**config.mk**
```make
export PLATFORM = ihp-sg13g2
export DESIGN_NAME = serial_mac
export DESIGN_NICKNAME = d
export VERILOG_FILES = /design/src/rtl/serial_mac.sv
export SDC_FILE = /design/constraint.sdc
export NUM_CORES = 1
export LEC_CHECK = 0
export ABC_AREA = 1
export BUFFER_PORTS_ARGS = -buffer_cell sg13g2_buf_2
export CAP_MARGIN = 20
export CORE_MARGIN = 22
export CORE_UTILIZATION = 45
export CTS_CLUSTER_SIZE = 7
export DETAILED_ROUTE_END_ITERATION = 8
export HOLD_SLACK_MARGIN = 0.06
export PLACE_DENSITY = 0.72
export SETUP_SLACK_MARGIN = 0.3
export SLEW_MARGIN = 20
export SYNTH_ARGS = -nofsm -noshare
export SYNTH_HDL_FRONTEND = slang
export SYNTH_SLANG_ARGS = --single-unit
```
**constraint.sdc**
```tcl
create_clock -name i_clk -period 2.9 [get_ports i_clk]
set_input_delay 0.435 -clock i_clk [delete_from_list [all_inputs] [get_ports i_clk]]
set_output_delay 0.435 -clock i_clk [all_outputs]
set_load 0.02 [all_outputs]
```
**src/rtl/serial_mac.sv**
```systemverilog
// serial_mac: bit-serial shift-add multiply-accumulate unit.
//
// The multiplier is consumed LSB first, one bit per clock, so a product takes WIDTH cycles in
// BUSY regardless of operand values. Results are presented in DONE until downstream accepts.
//
// Parameters
//   WIDTH      operand width in bits (>= 2)
//   ACC_WIDTH  accumulator width in bits (>= 2*WIDTH)
//   SIGNED     0: unsigned operands, 1: two's-complement operands
//
// Ports
//   i_clk      clock, rising edge
//   i_arstn    asynchronous active-low reset
//   i_valid    operand pair valid
//   o_ready    unit can accept operands (IDLE only)
//   i_a        multiplicand
//   i_b        multiplier, consumed LSB first
//   i_acc      1: add product to accumulator, 0: accumulator := product
//   o_valid    result valid (DONE only)
//   i_ready    downstream accepts result
//   o_product  product of the last accepted pair
//   o_acc      accumulator, wraps silently modulo 2^ACC_WIDTH
module serial_mac #(
  parameter int unsigned WIDTH     = 8,
  parameter int unsigned ACC_WIDTH = 2 * WIDTH + 4,
  parameter bit          SIGNED    = 1'b0
) (
  input  logic                   i_clk,
  input  logic                   i_arstn,
  input  logic                   i_valid,
  output logic                   o_ready,
  input  logic [WIDTH-1:0]       i_a,
  input  logic [WIDTH-1:0]       i_b,
  input  logic                   i_acc,
  output logic                   o_valid,
  input  logic                   i_ready,
  output logic [2*WIDTH-1:0]     o_product,
  output logic [ACC_WIDTH-1:0]   o_acc
);

  localparam int unsigned PW = 2 * WIDTH;
  localparam int unsigned CW = $clog2(WIDTH);

  typedef enum logic [1:0] {
    StIdle,
    StBusy,
    StDone
  } state_e;

  state_e               state_q, state_d;
  logic [WIDTH-1:0]     a_q, a_d;
  logic [WIDTH-1:0]     b_q, b_d;
  logic                 acc_flag_q, acc_flag_d;
  logic [CW-1:0]        cnt_q, cnt_d;
  logic [PW-1:0]        partial_q, partial_d;
  logic [PW-1:0]        product_q, product_d;
  logic [ACC_WIDTH-1:0] acc_q, acc_d;

  logic [PW-1:0]        a_ext;
  logic [PW-1:0]        addend;
  logic [PW-1:0]        step_sum;
  logic [ACC_WIDTH-1:0] prod_ext;
  logic                 last_bit;

  // Datapath for one shift-add step on bit cnt_q of the multiplier.
  always_comb begin
    a_ext    = {{WIDTH{SIGNED & a_q[WIDTH-1]}}, a_q};
    addend   = a_ext << cnt_q;
    last_bit = (cnt_q == CW'(WIDTH - 1));
    step_sum = partial_q;
    if (b_q[cnt_q]) begin
      // In two's complement the multiplier MSB carries weight -2^(WIDTH-1).
      if (SIGNED && last_bit) begin
        step_sum = partial_q - addend;
      end else begin
        step_sum = partial_q + addend;
      end
    end
    prod_ext = '0;
    prod_ext[PW-1:0] = step_sum;
    for (int i = PW; i < ACC_WIDTH; i++) begin
      prod_ext[i] = SIGNED & step_sum[PW-1];
    end
  end

  always_comb begin
    state_d    = state_q;
    a_d        = a_q;
    b_d        = b_q;
    acc_flag_d = acc_flag_q;
    cnt_d      = cnt_q;
    partial_d  = partial_q;
    product_d  = product_q;
    acc_d      = acc_q;
    unique case (state_q)
      StIdle: begin
        if (i_valid) begin
          a_d        = i_a;
          b_d        = i_b;
          acc_flag_d = i_acc;
          cnt_d      = '0;
          partial_d  = '0;
          state_d    = StBusy;
        end
      end
      StBusy: begin
        partial_d = step_sum;
        cnt_d     = cnt_q + CW'(1);
        if (last_bit) begin
          product_d = step_sum;
          acc_d     = (acc_flag_q ? acc_q : '0) + prod_ext;
          state_d   = StDone;
        end
      end
      StDone: begin
        if (i_ready) begin
          state_d = StIdle;
        end
      end
      default: state_d = StIdle;
    endcase
  end

  always_ff @(posedge i_clk or negedge i_arstn) begin
    if (!i_arstn) begin
      state_q    <= StIdle;
      a_q        <= '0;
      b_q        <= '0;
      acc_flag_q <= 1'b0;
      cnt_q      <= '0;
      partial_q  <= '0;
      product_q  <= '0;
      acc_q      <= '0;
    end else begin
      state_q    <= state_d;
      a_q        <= a_d;
      b_q        <= b_d;
      acc_flag_q <= acc_flag_d;
      cnt_q      <= cnt_d;
      partial_q  <= partial_d;
      product_q  <= product_d;
      acc_q      <= acc_d;
    end
  end

  assign o_ready   = (state_q == StIdle);
  assign o_valid   = (state_q == StDone);
  assign o_product = product_q;
  assign o_acc     = acc_q;

endmodule

```
==> results.sh, run 1 <==
export IMPL_crit_fanout=7
export IMPL_min_delay_path_depth=2
export IMPL_seqCellArea_sq_um=3630
export IMPL_slew_headroom_pct=89.0
export IMPL_wl_metal4_um=1010
export IMPL_wl_metal2_um=10400
export IMPL_grt_max_degree=17
export IMPL_min_period_over_period_pct=96.3
export IMPL_hp_start="o_product[2]"
export IMPL_gr_total_overflow=0
export IMPL_crit_type="reg2reg"
export IMPL_numCtsBuffers=17
export IMPL_cts_tree="done"
export IMPL_finalSetupTns_ns=0
export IMPL_via_count=4781
export IMPL_synth_area_top_cells="dfrbpq_1, nand2_1, o21ai_1"
export IMPL_grt_setup_unrepaired="yes"
export IMPL_reg2regPathDepth=26
export IMPL_gp_routability_congestion=0.526
export IMPL_clock_sinks=74
export IMPL_viasPerCell=5.85
export IMPL_grt_pass1_wl_um=28800
export IMPL_design_die_area_sq_um=33500
export IMPL_route_detailed_drc=0
export IMPL_dpl_hpwl_um=14100
export IMPL_holdPathEnd="o_product[2]"
export IMPL_hp_class="reg2reg"
export IMPL_io_pins=59
export IMPL_fin_ws_ns=0.107
export IMPL_syn_num_nets=664
export IMPL_multi_input_area_sq_um=4510
export IMPL_netlist_area_sq_um=8690
export IMPL_fin_crit_ns=2.79
export IMPL_crit_arrival_ns=2.97
export IMPL_yosys_warnings=1
export IMPL_cts_buffer_depth=2
export IMPL_io_buffers=58
export IMPL_drt_wirelength_per_cell_um=23.4
export IMPL_timing_rr_start="cnt_q[0]"
export IMPL_initial_utilization_pct=46.0
export IMPL_max_slew_worst_pin_slew_ns=0.275
export IMPL_clk_latency_ns=0.30
export IMPL_start_kind="flop"
export IMPL_reg2reg_to="o_acc[19]"
export IMPL_grt_pass1_vias=4568
export IMPL_finalWirelength_um=19100
export IMPL_violations="fanout limit"
export IMPL_worst_setup_path_end_kind="flop"
export IMPL_ys_seq_elements=74
export IMPL_drt_iter0_markers=207
export IMPL_synthToLayoutAreaGrowth_pct=24.0
export IMPL_grt_usage_pct=7.49
export IMPL_grt_antenna_before_repair=0
export IMPL_drv_fanout=1
export IMPL_r2r_slack_ns=0.11
export IMPL_taps=0
export IMPL_drv_cap=0
export IMPL_die_h_um=183
export IMPL_path_clk_slew_ns=0.03
export IMPL_crit_slowest_cell="dfrbpq_2"
export IMPL_drive_gt1_share_pct=21.4
export IMPL_worst_ep_required_time_ns=3.07
export IMPL_clock_skew_ns=0.00740
export IMPL_status="complete, but fails checks"
export IMPL_root_buffer="buf_8"
export IMPL_fillers=1027
export IMPL_fmax_mhz=358
export IMPL_drt_first_pass_iters=5
export IMPL_die_w_um=183
export IMPL_fp_row_count=36
export IMPL_routed_wl_metal3_um=7680
export IMPL_synth_cell_types=29
export IMPL_core_area_sq_um=18900
export IMPL_synth_avg_cell_area_sq_um=13.5
export IMPL_setup_viol_count_final=0
export IMPL_place_ws_ns=-0.0201
export IMPL_insertedDiodeCount=0
export IMPL_synth_top_area_share_pct=41.7
export IMPL_ys_seq_area_share_pct=41.7
export IMPL_final_antenna_net_count=0
export IMPL_htreeDepth=4
export IMPL_max_stage_delay_ns=0.22
export IMPL_maxSlewViolCount=0
export IMPL_final_hold_viol_count=0
export IMPL_fin_nets=834
export IMPL_maxUsedRoutingLayer="Metal5"
export IMPL_synthCells=643
export IMPL_synth_top_area_cell="dfrbpq_1"
## cells by family (layout without fill, tap and decap cells)
kind of cell,Yosys count,after routing,synth area share (%)
mux,15,15,3.13
xor+xnor,25,25,4.18
buf+inv,89,263,7.66
compound gates,99,99,10.8
flops,74,74,41.7
simple gates,341,341,32.5
## how the worst max path moves through the flow
stage	start	endpoint	slack [ns]	depth (start not counted)
after floorplan	cnt_q[0]	o_acc[19]	0.51	26
after global placement	cnt_q[0]	o_acc[19]	0.07	26
after detailed placement	cnt_q[0]	o_acc[17]	-0.02	27
after CTS	cnt_q[0]	o_acc[19]	0.19	30
after global routing	cnt_q[0]	o_acc[4]	-0.11	35
final	cnt_q[0]	o_acc[19]	0.11	26
## per-layer routing
metal	global-route usage [%]	vias to the layer above
Metal5	0	-
Metal3	11.3	181
Metal2	19.4	2148
Metal4	0.122	2
Metal1	-	2450
## cell usage after synthesis (all sizes together)
| master | n |
|---|---|
| a21o | 1 |
| a21oi | 47 |
| a221oi | 1 |
| and2 | 2 |
| buf | 22 |
| dfrbpq | 74 |
| inv | 67 |
| mux2 | 15 |
| nand2 | 186 |
| nand2b | 26 |
| nand3 | 42 |
| nand3b | 4 |
| nand4 | 3 |
| nor2 | 62 |
| nor2b | 11 |
| nor3 | 5 |
| o21ai | 50 |
| xnor2 | 20 |
| xor2 | 5 |
## worst max-delay path, delay by kind of cell (launching register included)
kind,cells,cell delay (ns)
compound gates,3,0.34
simple gates,16,1.42
buf+inv,4,0.27
mux,1,0.17
flops,1,0.22
xor+xnor,2,0.25
## per-stage QoR
stage | hold slack (ns) | utilization (%) | std cells | cell area, sq um
6_report | 0.287 | 57.1 | 817 | 10800
5_1_grt | 0.297 | 57.1 | 817 | 10800
4_1_cts | 0.289 | 54.3 | 767 | 10300
3_5_place_dp | 0.281 | 49.0 | 720 | 9260
3_3_place_gp | 0.277 | 49.0 | 720 | 9260
2_1_floorplan | 0.268 | - | 643 | 8690
## layout by cell type, fill, tap and decap left out, drive strengths merged
master / instances
nand2b: 26
nor2b: 11
nand3b: 4
a21o: 1
nand3: 42
o21ai: 50
nand2: 186
xnor2: 20
and2: 2
inv: 73
xor2: 5
buf: 190
a221oi: 1
nor2: 62
nor3: 5
nand4: 3
dfrbpq: 74
mux2: 15
a21oi: 47
## flip-flops by register name (all words and copies together), names as in the netlist
| name | flops |
|---|---|
| cnt_q | 3 |
| o_acc | 20 |
| state_q | 2 |
| partial_q | 16 |
| o_product | 16 |
| a_q | 8 |
| acc_flag_q | 1 |
| b_q | 8 |
## cell type report
cell class	count	area share (%)
inverter	67	3.91
clock buffer	17	6.96
clock inverter	6	0.303
sequential	74	33.7
multi-input combinational	480	41.8
timing repair buffer	173	13.3
## repair_timing
item,in CTS,in global routing
endpoints found under the hold margin,0,0
hold buffers,0,0
pin swaps,18,34
setup buffers,24,50
resized for setup,8,38
endpoints found under the setup margin,9,13
Power of run 1 is left out: the tool's default activity adds up to more than one toggle a clock period on the data nets, which glitch-free logic cannot reach.
==> inputs of run 2 (changes only) <==
--- a/config.mk
+++ b/config.mk
@@ -8,7 +8,7 @@
 export ABC_AREA = 1
 export BUFFER_PORTS_ARGS = -buffer_cell sg13g2_buf_2
 export CAP_MARGIN = 20
-export CORE_MARGIN = 22
+export CORE_MARGIN = 20
 export CORE_UTILIZATION = 45
 export CTS_CLUSTER_SIZE = 7
 export DETAILED_ROUTE_END_ITERATION = 8
==> constraint.sdc (replaced) <==
create_clock -name i_clk -period 3.45 [get_ports i_clk]
set_input_delay 0.5175 -clock i_clk [delete_from_list [all_inputs] [get_ports i_clk]]
set_output_delay 0.5175 -clock i_clk [all_outputs]
set_load 0.02 [all_outputs]
==> run 2 against run 1 <==
The run still ends with fanout limit unresolved. Non-clock buffer count is 73 lower. Routed wire length is 9.5% lower. Utilization is 3.7 points lower. Fmax is 1.3% lower. Sequential share of layout area is 2.4 points higher. Register-to-register slack better by 0.51 ns. Highest routed layer is now Metal4.
==> results.sh, run 2 (synthesis results as in run 1) <==
export IMPL_status="complete, but fails checks"
export IMPL_violations="fanout limit"
export IMPL_multi_input_area_sq_um=4400
export IMPL_drv_fanout=1
export IMPL_gr_total_overflow=0
export IMPL_slew_headroom_pct=85.6
export IMPL_cts_tree="done"
export IMPL_grt_pass1_vias=4431
export IMPL_hp_class="reg2reg"
export IMPL_path_clk_slew_ns=0.03
export IMPL_gp_routability_congestion=0.505
export IMPL_finalSetupTns_ns=0
export IMPL_use_metal2_pct=19.6
export IMPL_die_w_um=179
export IMPL_initial_utilization_pct=46.0
export IMPL_via_count=4409
export IMPL_worst_ep_required_time_ns=3.62
export IMPL_drt_wirelength_per_cell_um=23.2
export IMPL_largest_reg_flops=20
export IMPL_dpl_hpwl_um=13800
export IMPL_crit_fanout=8
export IMPL_grt_max_degree=17
export IMPL_crit_type="reg2reg"
export IMPL_htreeDepth=4
export IMPL_drive_gt1_share_pct=18.8
export IMPL_grt_use_metal3_pct=11.3
export IMPL_drt_first_pass_iters=4
export IMPL_insertedDiodeCount=0
export IMPL_fin_hold_ws_ns=0.291
export IMPL_finalWirelength_um=17300
export IMPL_fillers=1096
export IMPL_numCtsBuffers=17
export IMPL_design_die_area_sq_um=32000
export IMPL_layout_commonest_cell="nand2_1"
export IMPL_viasPerCell=5.93
export IMPL_fin_nets=761
export IMPL_clk_latency_ns=0.30
export IMPL_clock_skew_ns=0.00916
export IMPL_maxSlewViolCount=0
export IMPL_final_antenna_net_count=0
export IMPL_start_kind="flop"
export IMPL_fp_row_count=36
export IMPL_min_period_over_period_pct=82.0
export IMPL_grt_usage_pct=7.52
export IMPL_crit_arrival_ns=3.01
export IMPL_busiest_layer="Metal2"
export IMPL_place_area_sq_um=9220
export IMPL_cts_hold_buf=0
export IMPL_worst_setup_path_end_kind="flop"
export IMPL_die_h_um=179
export IMPL_fin_area_sq_um=10100
export IMPL_synthToLayoutAreaGrowth_pct=15.9
export IMPL_core_area_sq_um=18900
export IMPL_seqCellArea_sq_um=3630
export IMPL_final_hold_viol_count=0
export IMPL_grt_antenna_before_repair=0
export IMPL_root_buffer="buf_8"
export IMPL_route_detailed_drc=0
export IMPL_drt_iter0_markers=235
export IMPL_io_pins=59
export IMPL_max_slew_worst_pin_slew_ns=0.362
export IMPL_taps=0
export IMPL_drv_cap=0
export IMPL_layout_common_cells="nand2_1, dfrbpq_1, inv_1"
export IMPL_grt_pass1_wl_um=27600
export IMPL_setup_viol_count_final=0
export IMPL_io_buffers=58
export IMPL_cts_buffer_depth=2
export IMPL_grt_setup_unrepaired="no"
export IMPL_fin_crit_ns=2.83
export IMPL_fmax_mhz=353
export IMPL_grtUsagemetal4_pct=0.172
export IMPL_clock_sinks=74
[run 2: what timing repair did]
action                                  CTS  global route
endpoints found under the setup margin    0             7
gates resized for setup                   0             8
setup buffers                             0             5
[run 2: worst max-delay path, cell delays in order, from the launching register on]
cell and delay [ns]:
dfrbpq_2 0.27, nand2_2 0.12, o21ai_1 0.17, nor3_1 0.09, nor2_2 0.14, buf_1 0.11
nand3_1 0.13, nand3_1 0.09, a21oi_2 0.09, nand2_2 0.04, nand2_2 0.06, o21ai_1 0.14
nand2_2 0.07, nand2_2 0.05, a21oi_2 0.07, nand2_2 0.04, nand3_1 0.09, nand2_2 0.08
a21oi_1 0.10, o21ai_1 0.17, nand3_1 0.15, nand2_1 0.07, nand3_1 0.10, nand2_1 0.08
nand2_2 0.05, nand2_2 0.03, nand3_1 0.08, nand2_1 0.04
[run 2: through the flow]
step,util [%],worst slack [ns],std cells
final,53.3,0.619,744
after global routing,53.3,0.300,744
after CTS,53.0,0.414,739
after detailed placement,48.9,0.452,716
after global placement,48.9,0.561,716
after floorplan,-,1.06,643
[run 2: final timing paths]
kind / from / to / slack (ns) / depth (start not counted)
worst max-delay path: cnt_q[1] / o_acc[15] / 0.62 / 27
worst min-delay path: o_product[3] / o_product[3] / 0.29 / 2
worst max register to register: cnt_q[1] / o_acc[15] / 0.62 / 27
worst min register to register: o_product[3] / o_product[3] / 0.29 / 2
max in group asynchronous: i_arstn / partial_q[11] / 2.22 / 4
min in group asynchronous: i_arstn / o_product[11] / 0.43 / 1
[run 2: cell type report]
type	instances	share of cell area [%]
clock buffers	17	7.44
clock inverters	6	0.324
inverters	67	4.04
multi-input cells	480	43.7
flip-flops and latches	74	36.0
repair buffers	100	8.45
[run 2: metal layers]
metal / routed length, um / up-vias
Metal1: - / 2306
Metal2: 9480 / 1979
Metal3: 7080 / 124
Metal4: 741 / 0
Metal5: 0 / -
Power of run 2 is left out for the same reason.
==> inputs of run 3 (changes only) <==
--- a/config.mk
+++ b/config.mk
@@ -13,7 +13,7 @@
 export CTS_CLUSTER_SIZE = 7
 export DETAILED_ROUTE_END_ITERATION = 8
 export HOLD_SLACK_MARGIN = 0.06
-export PLACE_DENSITY = 0.72
+export PLACE_DENSITY = 0.74
 export SETUP_SLACK_MARGIN = 0.3
 export SLEW_MARGIN = 20
 export SYNTH_ARGS = -nofsm -noshare
==> constraint.sdc (replaced) <==
create_clock -name i_clk -period 2.5 [get_ports i_clk]
set_input_delay 0.375 -clock i_clk [delete_from_list [all_inputs] [get_ports i_clk]]
set_output_delay 0.375 -clock i_clk [all_outputs]
set_load 0.02 [all_outputs]
==> run 3 against run 2 <==
First-iteration DRC count grew 41%. Die area is the same. Critical endpoint is now o_product[3]. Non-clock buffer count up 167. Critical path type unchanged. Clock-buffer cell count unchanged. Hold slack got worse by 0.033 ns. Fmax down 0.95%. Flip-flop and latch count unchanged. The flow finishes with violations (fanout limit, setup timing). Final cell count is 22% higher.
==> results.sh, run 3 (synthesis results as in run 1) <==
export IMPL_status="complete, but fails checks"
export IMPL_violations="fanout limit, setup timing"
export IMPL_largest_reg_flops=20
export IMPL_crit_fanout=7
export IMPL_die_w_um=179
export IMPL_route_detailed_drc=0
export IMPL_max_slew_worst_pin_slew_ns=0.297
export IMPL_gr_total_overflow=0
export IMPL_fin_area_sq_um=11500
export IMPL_layout_commonest_cell="buf_1"
export IMPL_clock_sinks=74
export IMPL_layout_common_cells="buf_1, nand2_1, dfrbpq_1"
export IMPL_drt_wirelength_per_cell_um=22.4
export IMPL_worst_ep_required_time_ns=2.66
export IMPL_worst_setup_path_end_kind="flop"
export IMPL_crit_slowest_cell="dfrbpq_2"
export IMPL_cts_hold_buf=0
export IMPL_fin_ws_ns=-0.358
export IMPL_path_clk_slew_ns=0.03
export IMPL_drive_gt1_share_pct=21.1
export IMPL_grt_setup_unrepaired="yes"
export IMPL_core_area_sq_um=18900
export IMPL_grt_pass1_wl_um=31900
export IMPL_grt_antenna_before_repair=0
export IMPL_fin_crit_ns=2.86
export IMPL_slew_headroom_pct=88.1
export IMPL_place_ws_ns=-0.205
export IMPL_numCtsBuffers=17
export IMPL_fin_nets=928
export IMPL_setup_viol_count_final=13
export IMPL_grt_pass1_vias=5062
export IMPL_clock_skew_ns=0.00716
export IMPL_crit_arrival_ns=3.01
export IMPL_crit_type="reg2reg"
export IMPL_die_h_um=179
export IMPL_maxSlewViolCount=0
export IMPL_htreeDepth=4
export IMPL_final_core_util_pct=61.1
export IMPL_min_period_over_period_pct=114
export IMPL_max_stage_delay_ns=0.19
export IMPL_root_buffer="buf_8"
export IMPL_cts_buffer_depth=2
export IMPL_drt_first_pass_iters=5
export IMPL_grt_max_degree=17
export IMPL_crit_top_cell="buf_1"
export IMPL_fp_row_count=36
export IMPL_grt_usage_pct=8.68
export IMPL_taps=0
export IMPL_synthToLayoutAreaGrowth_pct=32.8
export IMPL_drt_iter0_markers=332
export IMPL_initial_utilization_pct=46.0
export IMPL_start_kind="flop"
export IMPL_dpl_hpwl_um=14700
export IMPL_io_buffers=58
export IMPL_hp_class="in2reg"
export IMPL_finalWirelength_um=20400
export IMPL_clk_latency_ns=0.30
export IMPL_io_pins=59
export IMPL_drv_fanout=1
export IMPL_viasPerCell=5.72
export IMPL_final_antenna_net_count=0
export IMPL_place_area_sq_um=9970
export IMPL_final_hold_viol_count=0
export IMPL_drv_cap=0
export IMPL_insertedDiodeCount=0
export IMPL_design_die_area_sq_um=32000
export IMPL_cts_tree="done"
export IMPL_fmax_mhz=350
export IMPL_via_count=5213
export IMPL_gp_routability_congestion=0.504
-- run 3: per-layer routing --
metal,vias up,wire [um],global-route usage [%]
Metal1,2642,-,-
Metal2,2369,11300,23.2
Metal3,202,7790,12.3
Metal4,0,1330,0.572
Metal5,-,0,0
-- run 3: through the flow --
stage | cells | setup TNS (ns) | hold slack (ns)
floorplan | 643 | 0 | 0.268
global placement | 812 | -0.534 | 0.279
detailed placement | 812 | -1.09 | 0.282
CTS | 893 | -1.32 | 0.243
global route | 911 | -7.38 | 0.248
finish | 911 | -3.29 | 0.258
-- run 3: cell type report --
| type | instances | area [sq um] |
|---|---|---|
| flip-flops and latches | 74 | 3630 |
| clock inverters | 6 | 32.7 |
| multi-input cells | 480 | 4530 |
| repair buffers | 267 | 2170 |
| clock buffers | 17 | 749 |
| inverters | 67 | 428 |
| fillers | 988 | 7340 |
-- run 3: critical path: cells and delay by family (launching register included) --
family / cells / cell delay, ns
flops: 1 / 0.19
simple gates: 6 / 0.46
xor+xnor: 1 / 0.16
buf+inv: 27 / 1.75
compound gates: 2 / 0.16
-- run 3: worst paths after layout --
kind	startpoint	end	slack (ns)	depth (start not counted)
max	cnt_q[0]	o_product[3]	-0.36	36
min	i_a[7]	a_q[7]	0.26	3
max reg2reg	cnt_q[0]	o_product[3]	-0.36	36
min reg2reg	o_product[1]	o_product[1]	0.29	2
max in group asynchronous	i_arstn	o_acc[7]	1.45	4
min in group asynchronous	i_arstn	o_product[14]	0.34	1
-- run 3: what timing repair did --
action	in CTS	in global routing
endpoints found under the setup margin	18	26
resized for setup	21	32
setup buffers	58	18
pin swaps	22	25
Power of run 3 is left out for the same reason.
